$ cat src/rtl/leaf_stream_packer_if.sv
// Beat/word bundle for leaf_stream_packer: narrow input stream in, packed words out.
// Latency: none, wires only.
// Backpressure: carries in_ready/out_ready; optional out_parity when PACKER_PARITY_EN is defined.
interface leaf_stream_packer_if #(
  parameter int IN_W  = 8,
  parameter int RATIO = 4
);
  logic                  in_valid;
  logic                  in_ready;
  logic [IN_W-1:0]       in_data;
  logic                  in_last;
  logic                  out_valid;
  logic                  out_ready;
  logic [IN_W*RATIO-1:0] out_data;
  logic [RATIO-1:0]      out_keep;
  logic                  out_last;
`ifdef PACKER_PARITY_EN
  logic [RATIO-1:0]      out_parity;

  // Environment side: produces beats, consumes packed words.
  modport master (
    output in_valid, in_data, in_last, out_ready,
    input  in_ready, out_valid, out_data, out_keep, out_last, out_parity
  );

  // Packer side.
  modport slave (
    input  in_valid, in_data, in_last, out_ready,
    output in_ready, out_valid, out_data, out_keep, out_last, out_parity
  );
`else
  // Environment side: produces beats, consumes packed words.
  modport master (
    output in_valid, in_data, in_last, out_ready,
    input  in_ready, out_valid, out_data, out_keep, out_last
  );

  // Packer side.
  modport slave (
    input  in_valid, in_data, in_last, out_ready,
    output in_ready, out_valid, out_data, out_keep, out_last
  );
`endif
endinterface

$ cat src/rtl/leaf_stream_packer.sv
// Purpose: packs RATIO IN_W-bit beats (first beat in LSBs) into one word; in_last closes short words with out_keep marking real lanes; saturating packet counter.
// Latency: word is registered one cycle after its completing beat is accepted; one beat per cycle, no bubble at word boundaries.
// Backpressure: in_ready = ~out_valid | out_ready, so a held word stalls all input. Optional per-lane out_parity under PACKER_PARITY_EN.
module leaf_stream_packer #(
  parameter int IN_W  = 8,
  parameter int RATIO = 4,
  parameter int CNT_W = 16
) (
  input  logic                 clk,
  input  logic                 rst_n,
  leaf_stream_packer_if.slave  bus,
  output logic [CNT_W-1:0]     pkt_count
);

  localparam int                LANE_W    = (RATIO > 1) ? $clog2(RATIO) : 1;
  localparam int                OUT_W     = IN_W * RATIO;
  localparam logic [LANE_W-1:0] LAST_LANE = LANE_W'(RATIO - 1);

  typedef enum logic {
    S_EMPTY = 1'b0,
    S_FILL  = 1'b1
  } state_t;

  state_t            state;
  state_t            state_nxt;
  logic [LANE_W-1:0] lane;
  logic [LANE_W-1:0] lane_nxt;
  logic [OUT_W-1:0]  acc;
  logic [OUT_W-1:0]  acc_nxt;
  logic [RATIO-1:0]  keep;
  logic [RATIO-1:0]  keep_nxt;

  // Accumulator contents with the current beat already dropped into its lane.
  logic [OUT_W-1:0]  merged;
  logic [RATIO-1:0]  merged_keep;

  logic              in_ready_w;
  logic              beat_acc;
  logic              complete;

  logic              out_valid_q;
  logic [OUT_W-1:0]  out_data_q;
  logic [RATIO-1:0]  out_keep_q;
  logic              out_last_q;

  // The stage is free whenever the output slot is empty or being drained this cycle.
  assign in_ready_w = ~out_valid_q | bus.out_ready;
  assign beat_acc   = bus.in_valid & in_ready_w;
  assign complete   = beat_acc & ((lane == LAST_LANE) | bus.in_last);

  assign bus.in_ready  = in_ready_w;
  assign bus.out_valid = out_valid_q;
  assign bus.out_data  = out_data_q;
  assign bus.out_keep  = out_keep_q;
  assign bus.out_last  = out_last_q;

  // Overlay the incoming beat onto the current lane; lanes not yet written stay zero.
  always_comb begin
    merged      = acc;
    merged_keep = keep;
    for (int i = 0; i < RATIO; i++) begin
      if (lane == LANE_W'(i)) begin
        merged[i*IN_W +: IN_W] = bus.in_data;
        merged_keep[i]         = 1'b1;
      end
    end
  end

  // Next-state: a completing beat empties the accumulator, any other accepted beat advances the lane.
  always_comb begin
    state_nxt = state;
    lane_nxt  = lane;
    acc_nxt   = acc;
    keep_nxt  = keep;
    case (state)
      S_EMPTY: begin
        if (beat_acc) begin
          if (complete) begin
            state_nxt = S_EMPTY;
            lane_nxt  = '0;
            acc_nxt   = '0;
            keep_nxt  = '0;
          end else begin
            state_nxt = S_FILL;
            lane_nxt  = LANE_W'(1);
            acc_nxt   = merged;
            keep_nxt  = merged_keep;
          end
        end
      end
      S_FILL: begin
        if (beat_acc) begin
          if (complete) begin
            state_nxt = S_EMPTY;
            lane_nxt  = '0;
            acc_nxt   = '0;
            keep_nxt  = '0;
          end else begin
            lane_nxt  = lane + LANE_W'(1);
            acc_nxt   = merged;
            keep_nxt  = merged_keep;
          end
        end
      end
      default: begin
        state_nxt = S_EMPTY;
        lane_nxt  = '0;
        acc_nxt   = '0;
        keep_nxt  = '0;
      end
    endcase
  end

  // State, lane index and partial-word accumulator; reset drops any partial word.
  always_ff @(posedge clk or negedge rst_n) begin
    if (!rst_n) begin
      state <= S_EMPTY;
      lane  <= '0;
      acc   <= '0;
      keep  <= '0;
    end else begin
      state <= state_nxt;
      lane  <= lane_nxt;
      acc   <= acc_nxt;
      keep  <= keep_nxt;
    end
  end

  // Output slot: a new word always wins, even on the edge the old one is handed off.
  always_ff @(posedge clk or negedge rst_n) begin
    if (!rst_n) begin
      out_valid_q <= 1'b0;
      out_data_q  <= '0;
      out_keep_q  <= '0;
      out_last_q  <= 1'b0;
    end else if (complete) begin
      out_valid_q <= 1'b1;
      out_data_q  <= merged;
      out_keep_q  <= merged_keep;
      out_last_q  <= bus.in_last;
    end else if (bus.out_ready) begin
      out_valid_q <= 1'b0;
    end
  end

  // Packets are counted when their closing word is loaded, not when it leaves.
  always_ff @(posedge clk or negedge rst_n) begin
    if (!rst_n) begin
      pkt_count <= '0;
    end else if (complete && bus.in_last && (pkt_count != {CNT_W{1'b1}})) begin
      pkt_count <= pkt_count + CNT_W'(1);
    end
  end

`ifdef PACKER_PARITY_EN
  logic [RATIO-1:0] merged_par;
  logic [RATIO-1:0] out_parity_q;

  assign bus.out_parity = out_parity_q;

  // Per-lane XOR of the outgoing word; empty lanes are zero so their parity is zero.
  always_comb begin
    merged_par = '0;
    for (int i = 0; i < RATIO; i++) begin
      merged_par[i] = ^merged[i*IN_W +: IN_W];
    end
  end

  // Parity travels with out_data and is loaded on the same edge.
  always_ff @(posedge clk or negedge rst_n) begin
    if (!rst_n) begin
      out_parity_q <= '0;
    end else if (complete) begin
      out_parity_q <= merged_par;
    end
  end
`endif

endmodule

$ cat src/flat_wrapper.sv
// flat-port wrapper written by rule: the top's interface ports become plain ports
module leaf_stream_packer_flat 
#(
  parameter int IN_W  = 8,
  parameter int RATIO = 4,
  parameter int CNT_W = 16
)
  (clk, rst_n, pkt_count, bus_in_valid, bus_in_data, bus_in_last, bus_out_ready, bus_in_ready, bus_out_valid, bus_out_data, bus_out_keep, bus_out_last);
  leaf_stream_packer_if #(.IN_W(IN_W), .RATIO(RATIO)) bus_i ();
  input  logic clk;
  input  logic rst_n;
  output logic [CNT_W-1:0] pkt_count;
  input wire logic [$bits(bus_i.in_valid)-1:0] bus_in_valid;
  input wire logic [$bits(bus_i.in_data)-1:0] bus_in_data;
  input wire logic [$bits(bus_i.in_last)-1:0] bus_in_last;
  input wire logic [$bits(bus_i.out_ready)-1:0] bus_out_ready;
  output wire logic [$bits(bus_i.in_ready)-1:0] bus_in_ready;
  output wire logic [$bits(bus_i.out_valid)-1:0] bus_out_valid;
  output wire logic [$bits(bus_i.out_data)-1:0] bus_out_data;
  output wire logic [$bits(bus_i.out_keep)-1:0] bus_out_keep;
  output wire logic [$bits(bus_i.out_last)-1:0] bus_out_last;
  assign bus_i.in_valid = bus_in_valid;
  assign bus_i.in_data = bus_in_data;
  assign bus_i.in_last = bus_in_last;
  assign bus_i.out_ready = bus_out_ready;
  assign bus_in_ready = bus_i.in_ready;
  assign bus_out_valid = bus_i.out_valid;
  assign bus_out_data = bus_i.out_data;
  assign bus_out_keep = bus_i.out_keep;
  assign bus_out_last = bus_i.out_last;
  leaf_stream_packer #(.IN_W(IN_W), .RATIO(RATIO), .CNT_W(CNT_W)) u_core (.clk(clk), .rst_n(rst_n), .bus(bus_i), .pkt_count(pkt_count));
endmodule
$ cat config.mk
export PLATFORM = ihp-sg13g2
export DESIGN_NAME = leaf_stream_packer_flat
export DESIGN_NICKNAME = d
export VERILOG_FILES = /design/src/rtl/leaf_stream_packer_if.sv /design/src/rtl/leaf_stream_packer.sv /design/src/flat_wrapper.sv
export SDC_FILE = /design/constraint.sdc
export NUM_CORES = 1
export LEC_CHECK = 0
export ABC_CLOCK_PERIOD_IN_PS = 1200
export BUFFER_PORTS_ARGS = -buffer_cell sg13g2_buf_2
export CORE_MARGIN = 20
export CORE_UTILIZATION = 45
export DETAILED_ROUTE_END_ITERATION = 10
export PLACE_DENSITY = 0.71
export SLEW_MARGIN = 20
export SYNTH_ARGS = -nofsm -noshare
export SYNTH_HDL_FRONTEND = slang
export SYNTH_SLANG_ARGS = --single-unit
$ cat constraint.sdc
create_clock -name clk -period 1.2 [get_ports clk]
set_input_delay 0.06 -clock clk [delete_from_list [all_inputs] [get_ports clk]]
set_output_delay 0.06 -clock clk [all_outputs]
set_load 0.01 [all_outputs]
==> results of run 1 <==
-- report_power, final --
group / switching [mW] / internal (mW) / total, mW
Clock: 0.728 / 1.01 / 1.74
Combinational: 0.972 / 0.913 / 1.89
Sequential: 0.288 / 5.31 / 5.60
-- state kept, by name (all words and copies together), names as in the netlist --
signal and cells:
u_core.bus.out_valid 1, u_core.bus.out_keep 4, u_core.bus.out_last 1, u_core.acc 32, u_core.state 1, u_core.lane 2
u_core.pkt_count 16, u_core.keep 4, u_core.bus.out_data 32
-- what timing repair did --
item	CTS	global route
hold buffers	8	0
setup endpoints to repair	0	37
gates resized for setup	0	1
hold endpoints to repair	16	0
setup buffers	0	2
-- metal layers --
metal   vias to the layer above  track usage [%]
Metal5                        -                0
Metal4                        2            0.128
Metal3                       43             10.4
Metal2                     1462             17.1
Metal1                     1712                -
-- how the worst min path moves through the flow --
stage | end | slack (ns) | cells past startpoint
6_report | u_core.acc[7] | 0.03 | 3
5_1_grt | u_core.acc[7] | 0.004 | 3
4_1_cts | u_core.acc[7] | 0.01 | 3
3_5_place_dp | u_core.acc[25] | 0.26 | 1
3_3_place_gp | u_core.acc[28] | 0.26 | 1
2_1_floorplan | u_core.acc[0] | 0.16 | 0
-- logic make-up (layout without fill, tap and decap cells) --
kind of cell | Yosys count | count (layout) | share of synthesized area, %
compound gates | 97 | 97 | 12.2
simple gates | 140 | 140 | 16.5
mux | 30 | 30 | 7.17
xor+xnor | 4 | 4 | 0.765
flops | 93 | 93 | 60.0
buf+inv | 37 | 170 | 3.32
-- synth_stat cells (2+ instances only) --
cell type / count / share of area (%)
nand3_1: 7 / 0.84
a21o_1: 13 / 2.2
nor2_1: 9 / 0.86
inv_1: 13 / 0.93
and3_1: 2 / 0.33
xor2_1: 2 / 0.38
nand4_1: 8 / 1.1
buf_1: 19 / 1.8
and2_1: 26 / 3.1
mux2_1: 30 / 7.2
nor2b_1: 10 / 1.2
and4_1: 6 / 1.1
or2_1: 3 / 0.36
nand2b_1: 6 / 0.72
nand2_1: 54 / 5.2
buf_2: 4 / 0.48
o21ai_1: 56 / 6.7
nor3_1: 2 / 0.24
a21oi_1: 27 / 3.2
dfrbpq_1: 93 / 60
xnor2_1: 2 / 0.38
nand3b_1: 2 / 0.33
-- area by class of cell --
class | instances | area, um^2 | share of cell area (%)
flip-flops and latches | 93 | 4560 | 50.2
multi-input cells | 271 | 2790 | 30.8
repair buffers | 136 | 1240 | 13.6
clock buffers | 17 | 392 | 4.32
inverters | 14 | 78.0 | 0.860
clock inverters | 3 | 16.3 | 0.180
-- worst register-to-register path, stage delays in order, from the launching register on --
cell,delay [ns]
dfrbpq_1,0.26
nand3_1,0.20
nor3_1,0.18
and4_1,0.22
mux2_1,0.16
-- stage by stage --
step	hold slack, ns	cell area (um^2)
4_1_cts	0.0122	9040
5_1_grt	0.00407	9070
6_report	0.0303	9070
3_3_place_gp	0.263	8500
2_1_floorplan	0.157	7590
3_5_place_dp	0.265	8500
==> impl_metrics.toml, run 1 <==
[cells_and_area]
layout_common_cells = "93 x dfrbpq_1, 77 x buf_2, 56 x o21ai_1"
syn_to_final_growth_pct = 19.5
fin_cells = 534
diodes = 0
layout_commonest_cell = "dfrbpq_1"
drive_above_1_share_pct = 19.7
fin_util_pct = 56.1
nFillCells = 851
nNetsFinal = 546

[clock_tree]
clkTransAtPathRegs_ns = 0.04
cts.sinks = 93
clk_latency_ns = 0.33
cts-buffers-inserted = 17
cts_root_buffer = "buf_4"
cts_max_level = 4
clockBufferDepth = 2
cts_tree = "done"

[job]
drv_cap = 0

[timing]
setup_viol = 0
timing.setup.tns_ns = 0
finalMaxSlewViolations = 0
skew_ns = 0.00335
drv_fanout = 1
slew-limit-headroom_pct = 88.5
finalCritPeriodShare_pct = 94.2
hold_viol = 0
fmax_mhz = 884
rsz0062_at_grt = "true"
fin_crit_ns = 1.13
worst_slack_ns = 0.0692
tightest_slew_ns = 0.289

[placed_design]
dp.cells = 504
io_buffer_count = 67
place_hpwl_mm = 10.6
gp_congestion = 0.515
place_ws_ns = 0.0233

[floorplanning]
tap-cell-count = 0
die_h_um = 170
die_w_um = 170
initial_core_util_pct = 46.9
ios = 68
core_um2 = 16200
rows = 33
die-area_um2 = 28900

[power]
cellPowerDensity_nw_per_um2 = 1020
ir_drop_mv = 8.91
fin_total_pwr_mw = 9.23
power.leakage_nw = 502

[detailed_routing]
viasPerCell = 6.03
firstDrtPassIters = 4
num_vias = 3219
dr_wl_metal4_um = 271
final_antenna_net_count = 0
drc_errors = 0
highest_layer = "Metal5"
first_iter_violations = 159
drt-metal2-wl_mm = 7.61
metal3_length_mm = 6.01
avgRoutedWirePerCell_um = 26.0
wl_mm = 13.9

[status]
status = "complete, but fails checks"
failed_checks = "max-fanout violations"

[worst_setup_path]
path_cells = "nand3_1 > nor3_1 > and4_1 > mux2_1"
worst-path-buf-inv = 0
reg2reg_from = "u_core.pkt_count[6]"
crit_family = "simple AND/OR/NAND/NOR gates"
startpoint_type = "flop"
max_stage_delay_ns = 0.26
cpMaxStageDelayCell = "dfrbpq_1"
r2r_cells = 4
crit_path_end_kind = "flop"
crit_start = "u_core.pkt_count[6]"
crit_end = "u_core.pkt_count[14]"
path_depth = 4
reg2reg_to = "u_core.pkt_count[14]"
crit_path_max_fanout = 7
required_ns = 1.41
crit_type = "flop to flop"
rrSetupSlack_ns = 0.07
arrival_ns = 1.34

[yosys]
ys_seq_area_share_pct = 60.0
synth-seq-cells = 93
syn_nets = 414
syn_area_per_cell_um2 = 18.9
syn_area_um2 = 7590
synth_cells = 401
ys_types = 29
synth_ff_type = "dfrbpq_1"
yosys_warnings = 1

[global_routing]
grt_pass1_wl_mm = 22.0
antenna_found_initial = 0
grtUsageTotal_pct = 6.72
grt_overflow_total = 0
grt_max_degree = 17
grt_pass1_vias = 3464

[worst_hold_path]
hold_path_class = "input pin to flop"
holdCritStartpoint = "bus_in_data[7]"
Power figures use the tool's default switching activity.
==> inputs of run 2 (changes only) <==
ABC_CLOCK_PERIOD_IN_PS = 1100   (was 1200)
clock period = 1.1 ns   (was 1.2 ns; I/O delays follow)
==> run 2 against run 1 <==
The flow still finishes with violations (max-fanout violations). Via count grew 5.3%. Largest power group unchanged. Largest cell class unchanged. Combinational power grew 16%. Die area is the same. Final cell count grew 5.2%. Fmax grew 9.2%.
==> impl_metrics.toml, run 2 (synthesis results as in run 1) <==
[status]
status = "complete, but fails checks"
failed_checks = "max-fanout violations"

[worst_setup_path]
crit_path_max_fanout = 4
crit_type = "flop to flop"
startpoint_type = "flop"
required_ns = 1.32
max_stage_delay_ns = 0.21
crit_family = "simple AND/OR/NAND/NOR gates"
reg2reg_from = "u_core.pkt_count[1]"
crit_start = "u_core.pkt_count[1]"
cpMaxStageDelayCell = "dfrbpq_2"
worst-path-buf-inv = 1
path_cells = "nand4_1 > buf_2 > nor3_2 > and4_1 > mux2_1"
arrival_ns = 1.26
crit_path_end_kind = "flop"

[power]
cellPowerDensity_nw_per_um2 = 1100
fin_total_pwr_mw = 10.4
ir_drop_mv = 7.09
power.leakage_nw = 481

[detailed_routing]
metal3_length_mm = 6.27
num_vias = 3391
final_antenna_net_count = 0
wl_mm = 14.3
drc_errors = 0
firstDrtPassIters = 4
viasPerCell = 6.03
drt-metal2-wl_mm = 7.77
avgRoutedWirePerCell_um = 25.5
first_iter_violations = 160
dr_wl_metal4_um = 268

[floorplanning]
die_h_um = 170
initial_core_util_pct = 46.9
die_w_um = 170
tap-cell-count = 0
core_um2 = 16200
rows = 33
die-area_um2 = 28900
ios = 68

[timing]
hold_viol = 0
finalCritPeriodShare_pct = 94.1
fin_crit_ns = 1.04
drv_fanout = 1
finalMaxSlewViolations = 0
tightest_slew_ns = 0.228
fmax_mhz = 966
skew_ns = 0.00410
slew-limit-headroom_pct = 90.9
setup_viol = 0
hold_ws_ns = 0.0168

[cells_and_area]
diodes = 0
nNetsFinal = 562
layout_common_cells = "92 x dfrbpq_1, 86 x buf_2, 62 x buf_1"
area.sequential_um2 = 4560
nFillCells = 864
postLayoutCellArea_um2 = 9430
drive_above_1_share_pct = 22.6
fin_cells = 562
layout_commonest_cell = "dfrbpq_1"
syn_to_final_growth_pct = 24.2
multi_input_area_um2 = 2820

[placed_design]
dp.cells = 518
gp_congestion = 0.512
place_hpwl_mm = 10.9
place_area_um2 = 8710
io_buffer_count = 67

[clock_tree]
cts_max_level = 4
cts_tree = "done"
cts-buffers-inserted = 17
clockBufferDepth = 2
clkTransAtPathRegs_ns = 0.04
clk_latency_ns = 0.33
cts.sinks = 93
cts_root_buffer = "buf_4"

[global_routing]
grt_pass1_wl_mm = 22.4
grt_overflow_total = 0
grt_pass1_vias = 3481
antenna_found_initial = 0
grt_max_degree = 17
grtUsageTotal_pct = 6.86

[job]
drv_cap = 0

[worst_hold_path]
hold_path_class = "input pin to flop"
holdCritStartpoint = "bus_in_data[7]"
[run 2: cell types whose count changed in the layout (fill, tap and decap cells not counted), moves of 2 or more]
cell / delta
buf_1: +15
buf_16: +2
buf_2: +9
buf_8: +2
nand2_1: -2
nand2_2: +2
nor2b_1: -3
nor2b_2: +3
[run 2: per-layer routing]
metal   GRT usage [%]  part of all wire [%]
Metal4              0                   1.9
Metal5              0                     0
Metal2           17.4                    54
Metal3           10.8                    44
[run 2: final cells by class]
type | instances | share of cell area [%]
Clock inverter | 3 | 0.173
Clock buffer | 29 | 5.08
Sequential cell | 93 | 48.3
Timing Repair Buffer | 152 | 15.7
Inverter | 14 | 0.828
Multi-Input combinational cell | 271 | 29.9
[run 2: timing repair]
| action | CTS | global route |
|---|---|---|
| setup endpoints to repair | 5 | 59 |
| gates resized for setup | 1 | 16 |
| hold endpoints to repair | 17 | 0 |
| setup buffers | 0 | 4 |
| pin swaps | 0 | 4 |
| gates cloned | 0 | 0 |
| hold buffers | 8 | 0 |
[run 2: stage by stage]
stage          TNS [ns]  worst slack (ns)  utilization, %
2_1_floorplan   -0.0271           -0.0202               -
3_3_place_gp          0            0.0472            53.9
3_5_place_dp          0           0.00248            53.9
4_1_cts               0           0.00626            57.8
5_1_grt        -0.00227          -0.00138            58.3
6_report              0            0.0648            58.3
[run 2: final timing paths]
path,to,slack (ns),depth (start not counted)
worst max-delay path,u_core.pkt_count[14],0.06,5
worst min register to register,u_core.acc[26],0.27,1
worst min-delay path,u_core.acc[7],0.02,3
worst max register to register,u_core.pkt_count[14],0.06,5
min in group asynchronous,u_core.acc[22],0.36,2
max in group asynchronous,u_core.bus.out_data[14],0.35,4
[run 2: report_power, final]
part / switching (mW) / internal [mW]
logic: 1.10 / 1.09
registers: 0.304 / 5.80
clock network: 0.864 / 1.23
[run 2: tightest hold or removal path, cell delays in order]
cell and delay, ns:
buf_2 0.10, and2_1 0.08, a21o_1 0.07
